==> config.mk <==
export PLATFORM = ihp-sg13g2
export DESIGN_NAME = audio_serializer_24
export DESIGN_NICKNAME = d
export VERILOG_FILES = /design/src/rtl/audio_serializer_24.sv
export SDC_FILE = /design/constraint.sdc
export NUM_CORES = 1
export LEC_CHECK = 0
export BUFFER_PORTS_ARGS = -buffer_cell sg13g2_buf_2
export CAP_MARGIN = 15
export CORE_MARGIN = 20
export CORE_UTILIZATION = 50
export DETAILED_ROUTE_END_ITERATION = 7
export PLACE_DENSITY = 0.77
export SYNTH_ARGS = -nofsm -noshare
export SYNTH_HDL_FRONTEND = slang
export SYNTH_SLANG_ARGS = --single-unit
==> constraint.sdc <==
create_clock -name clk -period 1.7 [get_ports clk]
set_clock_uncertainty 0.15 [all_clocks]
set_input_delay 0.34 -clock clk [delete_from_list [all_inputs] [get_ports clk]]
set_output_delay 0.34 -clock clk [all_outputs]
set_load 0.03 [all_outputs]
==> src/rtl/audio_serializer_24.sv <==
// rtl/audio_serializer_24.sv - 24-bit parallel-to-serial audio transmitter, MSB first
//
// Accepts one word per d_valid/d_ready handshake and shifts it out on sdata,
// holding each bit for CLKS_PER_BIT clocks. frame marks the MSB bit period,
// done pulses on the last clock of the word.
//
// Optional feature macro: AUDIO_SER_PARITY_EN
//   When defined, an extra bit period carrying even parity (XOR of the data
//   bits captured at accept) follows the LSB, and done moves to its last cycle.
//
// Parameters:
//   WIDTH         bits per word (2..32)
//   CLKS_PER_BIT  clocks each bit is held on sdata (>= 2)
//
// Ports:
//   clk      system clock, rising edge
//   reset    synchronous, active-high reset
//   d        parallel word, sampled only on the accept edge
//   d_valid  producer has a word on d
//   d_ready  high exactly when idle
//   sdata    serial data, MSB first, 0 when idle
//   frame    high during the whole MSB bit period
//   busy     high while a word (and parity bit) is being sent
//   done     one-cycle pulse on the last clock of the word

module audio_serializer_24 #(
    parameter int WIDTH        = 24,
    parameter int CLKS_PER_BIT = 4
) (
    input  logic             clk,
    input  logic             reset,
    input  logic [WIDTH-1:0] d,
    input  logic             d_valid,
    output logic             d_ready,
    output logic             sdata,
    output logic             frame,
    output logic             busy,
    output logic             done
);

    localparam int BW = $clog2(WIDTH);
    localparam int DW = $clog2(CLKS_PER_BIT);

    localparam logic [BW-1:0] BIT_LAST = BW'(WIDTH - 1);
    localparam logic [DW-1:0] DIV_LAST = DW'(CLKS_PER_BIT - 1);

`ifdef AUDIO_SER_PARITY_EN
    typedef enum logic [1:0] {
        IDLE   = 2'd0,
        SHIFT  = 2'd1,
        PARITY = 2'd2
    } state_t;
`else
    typedef enum logic [0:0] {
        IDLE  = 1'b0,
        SHIFT = 1'b1
    } state_t;
`endif

    state_t           state;
    state_t           state_next;
    logic [WIDTH-1:0] shreg;
    logic [BW-1:0]    bit_cnt;
    logic [DW-1:0]    div_cnt;
`ifdef AUDIO_SER_PARITY_EN
    logic             parity_bit;
`endif

    logic div_last;
    logic bit_last;
    logic accept;

    assign div_last = (div_cnt == DIV_LAST);
    assign bit_last = (bit_cnt == BIT_LAST);
    assign accept   = (state == IDLE) && d_valid;

    // Next-state and output decode. Outputs are purely a function of state
    // and counters so the MSB is visible in the cycle right after accept.
    always_comb begin
        state_next = state;
        d_ready    = 1'b0;
        sdata      = 1'b0;
        frame      = 1'b0;
        busy       = 1'b0;
        done       = 1'b0;
        case (state)
            IDLE: begin
                d_ready = 1'b1;
                if (d_valid) begin
                    state_next = SHIFT;
                end
            end
            SHIFT: begin
                busy  = 1'b1;
                sdata = shreg[WIDTH-1];
                frame = (bit_cnt == '0);
                if (div_last && bit_last) begin
`ifdef AUDIO_SER_PARITY_EN
                    state_next = PARITY;
`else
                    state_next = IDLE;
                    done       = 1'b1;
`endif
                end
            end
`ifdef AUDIO_SER_PARITY_EN
            PARITY: begin
                busy  = 1'b1;
                sdata = parity_bit;
                if (div_last) begin
                    state_next = IDLE;
                    done       = 1'b1;
                end
            end
`endif
            default: begin
                state_next = IDLE;
            end
        endcase
    end

    always_ff @(posedge clk) begin
        if (reset) begin
            state <= IDLE;
        end else begin
            state <= state_next;
        end
    end

    // Datapath: shift register, bit counter and bit-period divider.
    // d is captured only on the accept edge, so changes to d while busy
    // never reach sdata.
    always_ff @(posedge clk) begin
        if (reset) begin
            shreg      <= '0;
            bit_cnt    <= '0;
            div_cnt    <= '0;
`ifdef AUDIO_SER_PARITY_EN
            parity_bit <= 1'b0;
`endif
        end else if (accept) begin
            shreg      <= d;
            bit_cnt    <= '0;
            div_cnt    <= '0;
`ifdef AUDIO_SER_PARITY_EN
            parity_bit <= ^d;
`endif
        end else if (state == SHIFT) begin
            if (div_last) begin
                div_cnt <= '0;
                shreg   <= shreg << 1;
                // Return to 0 after the last bit rather than incrementing,
                // so a power-of-two WIDTH never overflows the counter.
                if (bit_last) begin
                    bit_cnt <= '0;
                end else begin
                    bit_cnt <= bit_cnt + 1'b1;
                end
            end else begin
                div_cnt <= div_cnt + 1'b1;
            end
        end
`ifdef AUDIO_SER_PARITY_EN
        else if (state == PARITY) begin
            if (div_last) begin
                div_cnt <= '0;
            end else begin
                div_cnt <= div_cnt + 1'b1;
            end
        end
`endif
    end

endmodule

==> results of run 1 <==
cells by family after synthesis:
logic type,synth area share
compound gates,0.0239
xor+xnor,0.0128
buf+inv,0.0930
flops,0.459
other cells,0.00213
simple gates,0.409
path summary, 6_finish.rpt:
kind | from | to | slack [ns] | depth (start not counted)
worst max-delay path | bit_cnt[0] | done | 0.19 | 3
worst min-delay path | d[0] | shreg[0] | 0.14 | 3
worst min register to register | shreg[0] | shreg[0] | 0.16 | 2
worst max register to register | state | shreg[8] | 0.36 | 6
routing by layer:
metal	GRT usage	vias to the layer above
Metal5	0	-
Metal3	0.0841	10
Metal1	-	778
Metal4	0	0
Metal2	0.149	612
through the flow:
step / setup slack, ns / utilization / hold WS, ns / instance area, um2 / power [uW]
finish: 0.190 / 0.601 / 0.143 / 3920 / 1610
floorplan: 0.317 / - / 0.133 / 3640 / 1210
CTS: 0.191 / 0.601 / 0.138 / 3920 / 1620
detailed placement: 0.338 / 0.581 / 0.151 / 3790 / 1250
global route: 0.0956 / 0.601 / 0.145 / 3920 / 1660
global placement: 0.347 / 0.581 / 0.156 / 3790 / 1250
cells in the mapped netlist, drive strengths merged:
library cell   n  area, um2
inv            4       21.8
xnor2          1       14.5
and3           1       12.7
dfrbpq        32       1570
nand2          3       21.8
a21oi          6       54.4
buf           16        296
nand3          4       36.3
nand2b         3       27.2
or3            2       25.4
nand4          1       10.9
or2            1       9.07
nor2b          2       21.8
and2           1       9.07
xor2           2       29.0
o21ai          3       27.2
tiehi          1       7.26
nor4          25        490
or4            1       14.5
nor3          24        356
nor2          50        363
report_power, final:
part           switching (uW)  internal [uW]
Clock                     173            193
Combinational            79.4           68.5
Sequential               20.9           1070
Total                     273           1330
final cells by class:
class	count	area share
multi-input combinational	130	0.389
timing repair buffer	52	0.113
sequential	32	0.400
clock buffer	9	0.0333
tie	32	0.0593
inverter	4	0.00556
state kept, by name, indices dropped and copies added (netlist names):
register,flops
shreg,24
bit_cnt,5
div_cnt,2
state,1
worst reg2reg max path: cells and delay by family (launching register included):
family,cells,stage delay (ns)
buffers and inverters,3,0.53
AND/OR/NAND/NOR,3,0.30
flip-flops,1,0.23
==> flow_summary_export.csv, run 1 <==
group,metric,value,unit
outcome,status,"finished, final reports clean",
timing,max_clock_freq,662,MHz
global_route,grt_antenna_before_repair,0,
worst_setup_path,crit_arrival,1.02,ns
worst_setup_path,critical_path.max_stage_delay,0.24,ns
clocking,clock_sinks,32,
synthesis,syn-instance-count,183,
run,max_cap_viol_count,0,
route,vias_per_cell,5.41,
clocking,clk_path_buf_depth,2,
timing,rsz0062_at_grt,"false",
floorplan,floorplan.die_area,0.0150,mm2
power_and_ir_drop,vdd.ir_drop.worst,1.97,mV
route,final_antenna_net_count,0,
global_route,largest_net_degree_at_the_start_of_global_routing,9,
floorplan,die_height,123,um
clocking,postCtsResizedCells,0,
clocking,tritoncts.num_buffers,9,
power_and_ir_drop,p_per_area,410,mW/mm2
global_route,grt_first_pass_wirelength,9.40,mm
finish,num-nets-final,288,
synthesis,synthesis.area_per_instance,18.7,um2
synthesis,synthesis.yosys.warnings,1,
timing,totalNegativeSetupSlack,0,ns
route,top_layer,"Metal4",
worst_setup_path,critical_path_peak_fanout,5,
route,number_of_drc_markers_after_the_initial_detailed_route_iteration,68,
worst_setup_path,setup.worst_path.class,"flop to primary output",
timing,worstMarginPinSlew,0.237,ns
global_route,grt_usage,0.0563,
clocking,clkSlewWorstSetupHoldPaths,0.04,ns
floorplan,initial_utilization,0.524,
finish,filler_cell_count,359,
clocking,cts_setup_buffers,0,
finish,drive_gt1_frac,0.317,
floorplan,num_tap_cells,0,
floorplan,num_io_pins,32,
floorplan,die_w,123,um
worst_setup_path,worstPathRequired,1.21,ns
worst_setup_path,cp-start-kind,"flop",
route,route.metal4.wl,34,um
worst_setup_path,cp-end-kind,"primary output",
route,firstDrtPassIters,4,
floorplan,std_cell_rows,21,
synthesis,yosysUniqueCellTypes,28,
finish,layoutNonFillerInstCount,259,
worst_setup_path,crit_path_cell_trace,"nand3_1 > nor4_2 > buf_2",
synthesis,ys_seq_elements,32,
placed_design,placed_cells_incl_taps,250,
timing,share_of_the_clock_period_used_by_the_worst_path_after_layout,0.888,
worst_setup_path,worstPathBufferInverterCount,1,
placed_design,buffer_ports.inserted,31,
worst_setup_path,top_family_by_delay_on_critical_path,"simple AND/OR/NAND/NOR gates",
timing,report.final.slew_viol_count,0,
floorplan,fp.coreArea,0.00652,mm2
power_and_ir_drop,cell_leakage_power,0.178,uW
placed_design,gp_routability_congestion,0.508,
hold_path,min-delay-path-class,"input port to flop",
timing,max_fanout_violation_count,0,
synthesis,synth_seq_area_share,0.459,
timing,post_layout_minimum_cycle_time,1.51,ns
finish,layout_common_cells,"50 x sg13g2_nor2_1, 32 x sg13g2_dfrbpq_1, 32 x sg13g2_tiehi, 32 x sg13g2_buf_2, 20 x sg13g2_nor4_2",
clocking,clockRootBuffer,"sg13g2_buf_4",
timing,max-slew-margin-rel,0.905,
placed_design,detailed_place_hpwl,4.43,mm
global_route,global_route_total_overflow,0,
clocking,hold_buffers,0,
clocking,clk_latency,0.22,ns
finish,mostFrequentLayoutCell,"sg13g2_nor2_1",
timing,final_count_of_negative_setup_slack_endpoints,0,
clocking,cts_tree,"done",
timing,timing_hold_violations_final,0,
finish,multi_input_area,0.00152,mm2
finish,inserted_diodes,0,
finish,area_growth,14.7,%
route,drt_drc_violations_left,0,
clocking,htree_levels,3,
global_route,number_of_global_route_vias_before_repair,1504,
finish,register_area,0.00157,mm2
route,route.layer.metal2.wl,3.21,mm
route,dr_wl_metal3,2.45,mm
route,postRouteWirelength,5.69,mm
route,wl_per_cell,22.0,um
synthesis,netlist_area,0.00341,mm2
worst_setup_path,cp_slowest_cell,"sg13g2_dfrbpq_1",
route,vias,1400,
Power figures use the tool's default switching activity.
==> inputs of run 2 (changes only) <==
- GPL_TIMING_DRIVEN: default -> 0
- PLACE_DENSITY: 0.77 -> 0.7
==> flow_summary_export.csv, run 2 (synthesis gave the netlist of run 1 again) <==
group,metric,value,unit
worst_setup_path,top_family_by_delay_on_critical_path,"buffers and inverters",
timing,report.final.slew_viol_count,0,
global_route,number_of_global_route_vias_before_repair,1553,
timing,final_count_of_negative_setup_slack_endpoints,0,
finish,area_growth,22.8,%
route,number_of_drc_markers_after_the_initial_detailed_route_iteration,47,
clocking,htree_levels,3,
global_route,grt_first_pass_wirelength,9.39,mm
finish,utilization,0.644,
timing,share_of_the_clock_period_used_by_the_worst_path_after_layout,0.940,
timing,post_layout_minimum_cycle_time,1.60,ns
finish,filler_cell_count,336,
worst_setup_path,cp-end-kind,"primary output",
clocking,clockRootBuffer,"sg13g2_buf_4",
worst_setup_path,cp_slowest_cell,"sg13g2_dfrbpq_2",
timing,max_clock_freq,626,MHz
clocking,clk_latency,0.22,ns
worst_setup_path,setup.worst_path.class,"flop to primary output",
power_and_ir_drop,p_per_area,386,mW/mm2
floorplan,die_w,123,um
worst_setup_path,setup.reg_to_reg.worst_slack,0.18,ns
timing,worstMarginPinSlew,0.249,ns
floorplan,num_tap_cells,0,
outcome,status,"finished, final reports clean",
worst_setup_path,worstPathBufferInverterCount,4,
finish,layout_common_cells,"50 x sg13g2_nor2_1, 34 x sg13g2_buf_2, 32 x sg13g2_tiehi",
worst_setup_path,cp-start-kind,"flop",
global_route,grt_antenna_before_repair,0,
worst_setup_path,worstPathRequired,1.21,ns
finish,inserted_diodes,0,
clocking,tritoncts.num_buffers,9,
timing,holdWs,0.123,ns
placed_design,buffer_ports.inserted,30,
power_and_ir_drop,cell_leakage_power,0.169,uW
power_and_ir_drop,vdd.ir_drop.worst,3.69,mV
route,drt_drc_violations_left,0,
run,max_cap_viol_count,0,
timing,max_fanout_violation_count,0,
hold_path,hold_start,"reset",
route,firstDrtPassIters,4,
finish,register_area,0.00157,mm2
floorplan,die_height,123,um
hold_path,min-delay-path-class,"input port to flop",
route,final_antenna_net_count,0,
hold_path,hold_end,"shreg[19]",
finish,largest_register_ff_count,24,
floorplan,num_io_pins,32,
floorplan,initial_utilization,0.524,
worst_setup_path,worstSetupStartpoint,"div_cnt[1]",
finish,largest_registers_ranked_by_flip_flop_count,"shreg: 24 flops, bit_cnt: 5 flops, div_cnt: 2 flops",
floorplan,std_cell_rows,21,
worst_setup_path,critical_path.max_stage_delay,0.21,ns
worst_setup_path,crit_arrival,1.11,ns
route,vias_per_cell,5.34,
finish,largest_register,"shreg",
clocking,clkSlewWorstSetupHoldPaths,0.04,ns
timing,rsz0062_at_grt,"false",
global_route,largest_net_degree_at_the_start_of_global_routing,9,
finish,mostFrequentLayoutCell,"sg13g2_nor2_1",
finish,num-nets-final,301,
hold_path,min_delay_path_depth,2,
floorplan,fp.coreArea,0.00652,mm2
clocking,clock_sinks,32,
floorplan,floorplan.die_area,0.0150,mm2
route,vias,1452,
worst_setup_path,critical_path_peak_fanout,8,
placed_design,detailed_place_hpwl,4.51,mm
power_and_ir_drop,total_power,1620,uW
timing,totalNegativeSetupSlack,0,ns
finish,drive_gt1_frac,0.353,
clocking,cts_tree,"done",
timing,max-slew-margin-rel,0.901,
route,postRouteWirelength,5.78,mm
worst_setup_path,reg2regPathDepth,8,
global_route,global_route_total_overflow,0,
clocking,hold_buffers,0,
timing,timing_hold_violations_final,0,
placed_design,gp_routability_congestion,0.492,
global_route,grt_usage,0.0559,
clocking,clk_path_buf_depth,2,
route,wl_per_cell,21.2,um
worst_setup_path,crit-reg2reg-launch,"state",
worst_setup_path,timing.rr.end,"shreg[7]",
worst_setup_path,crit_path_cell_trace,"nand3_1 > buf_2 > buf_4 > buf_4 > nor4_2 > buf_2",
finish,multi_input_area,0.00152,mm2
[run 2: area by class of cell]
type,instances,share of cell area
buffer,16,0.0705
clock buffer,9,0.0312
inverter,4,0.00519
multi-input combinational,130,0.363
sequential,32,0.375
tie,32,0.0554
timing repair buffer,49,0.0995
[run 2: timing repair]
action | 4_1_cts | 5_1_grt
setup endpoints to repair | 1 | 1
gates cloned | 0 | 0
setup buffers | 1 | 5
resized for setup | 1 | 4
pin swaps | 1 | 1
[run 2: worst max-delay path by stage]
| stage | end | slack (ns) | cells past startpoint |
|---|---|---|---|
| 4_1_cts | done | 0.00008 | 6 |
| 2_1_floorplan | frame | 0.32 | 3 |
| 3_3_place_gp | done | 0.34 | 5 |
| 6_report | done | 0.10 | 6 |
| 3_5_place_dp | shreg[8] | 0.18 | 8 |
| 5_1_grt | done | 0.002 | 6 |
[run 2: report_power, final]
part | internal (uW) | switching, uW | total, uW
sequential | 1070 | 19.2 | 1090
clock | 193 | 170 | 363
combinational | 81.9 | 83.1 | 165
total | 1350 | 272 | 1620
[run 2: layer usage]
layer	routed length (um)	track usage	vias up
Metal1	-	-	803
Metal2	3210	0.142	639
Metal3	2520	0.0880	10
Metal4	52	0	0
Metal5	0	0	-
[run 2: per-stage QoR]
step                setup WS, ns  area, um2  std cells
floorplan                  0.317       3640        214
global placement           0.345       3910        244
global route             0.00165       4190        272
detailed placement         0.177       4010        257
finish                     0.101       4190        272
CTS                    0.0000834       4150        267
==> inputs of run 3 (changes only) <==
- GPL_TIMING_DRIVEN: 0 -> default
==> flow_summary_export.csv, run 3 (synthesis gave the netlist of run 1 again) <==
group,metric,value,unit
worst_setup_path,crit_arrival,1.05,ns
worst_setup_path,timing.rr.end,"shreg[7]",
global_route,global_route_total_overflow,0,
finish,area_growth,14.0,%
timing,worstMarginPinSlew,0.229,ns
run,max_cap_viol_count,0,
placed_design,placedInstanceArea,0.00376,mm2
clocking,tritoncts.num_buffers,9,
floorplan,die_w,123,um
clocking,clockRootBuffer,"sg13g2_buf_4",
floorplan,std_cell_rows,21,
timing,final_count_of_negative_setup_slack_endpoints,0,
clocking,postCtsResizedCells,0,
global_route,grt_antenna_before_repair,0,
worst_setup_path,critical_path.max_stage_delay,0.24,ns
finish,largest_register_ff_count,24,
worst_setup_path,setup.reg_to_reg.worst_slack,0.36,ns
clocking,clkSlewWorstSetupHoldPaths,0.04,ns
finish,largest_register,"shreg",
timing,timing_hold_violations_final,0,
global_route,grt_first_pass_wirelength,9.00,mm
route,firstDrtPassIters,4,
floorplan,num_io_pins,32,
worst_setup_path,worstPathBufferInverterCount,1,
floorplan,floorplan.die_area,0.0150,mm2
timing,share_of_the_clock_period_used_by_the_worst_path_after_layout,0.904,
clocking,clk_path_buf_depth,2,
clocking,clock_sinks,32,
hold_path,hold_end,"shreg[0]",
hold_path,min_delay_path_depth,3,
power_and_ir_drop,vdd.ir_drop.worst,3.04,mV
clocking,cts_setup_buffers,0,
power_and_ir_drop,p_per_area,411,mW/mm2
power_and_ir_drop,total_power,1600,uW
placed_design,detailed_place_hpwl,4.26,mm
worst_setup_path,setup.worst_path.class,"flop to primary output",
placed_design,buffer_ports.inserted,31,
placed_design,gp_routability_congestion,0.496,
floorplan,fp.coreArea,0.00652,mm2
route,wl_per_cell,20.8,um
global_route,number_of_global_route_vias_before_repair,1508,
floorplan,die_height,123,um
timing,max_clock_freq,651,MHz
route,postRouteWirelength,5.33,mm
finish,layout_common_cells,"50 x sg13g2_nor2_1, 35 x sg13g2_buf_2, 32 x sg13g2_dfrbpq_1, 32 x sg13g2_tiehi, 20 x sg13g2_nor4_2",
timing,holdWs,0.140,ns
outcome,status,"finished, final reports clean",
worst_setup_path,crit_path_cell_trace,"nand3_1 > nor4_2 > buf_2",
worst_setup_path,critical_path_peak_fanout,6,
finish,multi_input_area,0.00152,mm2
timing,post_layout_minimum_cycle_time,1.54,ns
finish,mostFrequentLayoutCell,"sg13g2_nor2_1",
hold_path,min-delay-path-class,"input port to flop",
timing,max-slew-margin-rel,0.909,
worst_setup_path,worstPathRequired,1.21,ns
floorplan,initial_utilization,0.524,
finish,post-route-cell-area,0.00389,mm2
timing,totalNegativeSetupSlack,0,ns
route,number_of_drc_markers_after_the_initial_detailed_route_iteration,50,
clocking,htree_levels,3,
timing,rsz0062_at_grt,"false",
worst_setup_path,reg2regPathDepth,6,
route,drt_drc_violations_left,0,
finish,filler_cell_count,357,
clocking,clk_latency,0.22,ns
clocking,cts_tree,"done",
global_route,largest_net_degree_at_the_start_of_global_routing,9,
finish,drive_gt1_frac,0.328,
timing,max_fanout_violation_count,0,
global_route,grt_usage,0.0535,
floorplan,num_tap_cells,0,
route,vias_per_cell,5.34,
timing,report.final.slew_viol_count,0,
worst_setup_path,top_family_by_delay_on_critical_path,"simple AND/OR/NAND/NOR gates",
power_and_ir_drop,cell_leakage_power,0.179,uW
clocking,hold_buffers,0,
route,vias,1367,
worst_setup_path,cp-end-kind,"primary output",
worst_setup_path,crit-reg2reg-launch,"div_cnt[0]",
finish,inserted_diodes,0,
finish,largest_registers_ranked_by_flip_flop_count,"shreg: 24 flops, bit_cnt: 5 flops, div_cnt: 2 flops",
finish,num-nets-final,285,
route,final_antenna_net_count,0,
finish,register_area,0.00157,mm2
worst_setup_path,cp-start-kind,"flop",
hold_path,hold_start,"d[0]",
worst_setup_path,cp_slowest_cell,"sg13g2_dfrbpq_1",
## run 3: metrics by stage
| stage | util | setup WS [ns] | instances |
|---|---|---|---|
| after CTS | 0.598 | 0.142 | 256 |
| after detailed placement | 0.578 | 0.343 | 247 |
| final | 0.598 | 0.163 | 256 |
| after global routing | 0.598 | 0.0263 | 256 |
| after floorplan | - | 0.317 | 214 |
| after global placement | 0.578 | 0.369 | 247 |
## run 3: worst max-delay path by stage
stage	from	end	cells after the start	slack [ns]
floorplan	state	frame	3	0.32
global placement	d_valid	shreg[8]	5	0.37
detailed placement	d_valid	shreg[21]	5	0.34
CTS	div_cnt[0]	done	3	0.14
global route	div_cnt[0]	done	3	0.03
finish	div_cnt[0]	done	3	0.16
## run 3: report_power, final
group | switching, uW | total (uW) | internal, uW
registers | 20.1 | 1090 | 1070
clock network | 171 | 365 | 193
logic | 77.5 | 145 | 67.1
total | 269 | 1600 | 1330
## run 3: cell type report
class | instances | share of cell area
clock buffer | 9 | 0.0336
sequential | 32 | 0.403
tie | 32 | 0.0596
timing repair buffer | 49 | 0.108
inverter | 4 | 0.00559
multi-input combinational | 130 | 0.391
## run 3: routing by layer
| layer | up-vias | routed length, um | track usage |
|---|---|---|---|
| Metal1 | 771 | - | - |
| Metal3 | 6 | 2370 | 0.0857 |
| Metal2 | 590 | 2930 | 0.134 |
| Metal5 | - | 0 | 0 |
| Metal4 | 0 | 28 | 0 |
## run 3: worst register-to-register path, delay by kind of cell (launching register included)
kind,cells,stage delay (ns)
buffers and inverters,3,0.43
DFF,1,0.24
and+or+nand+nor,3,0.41
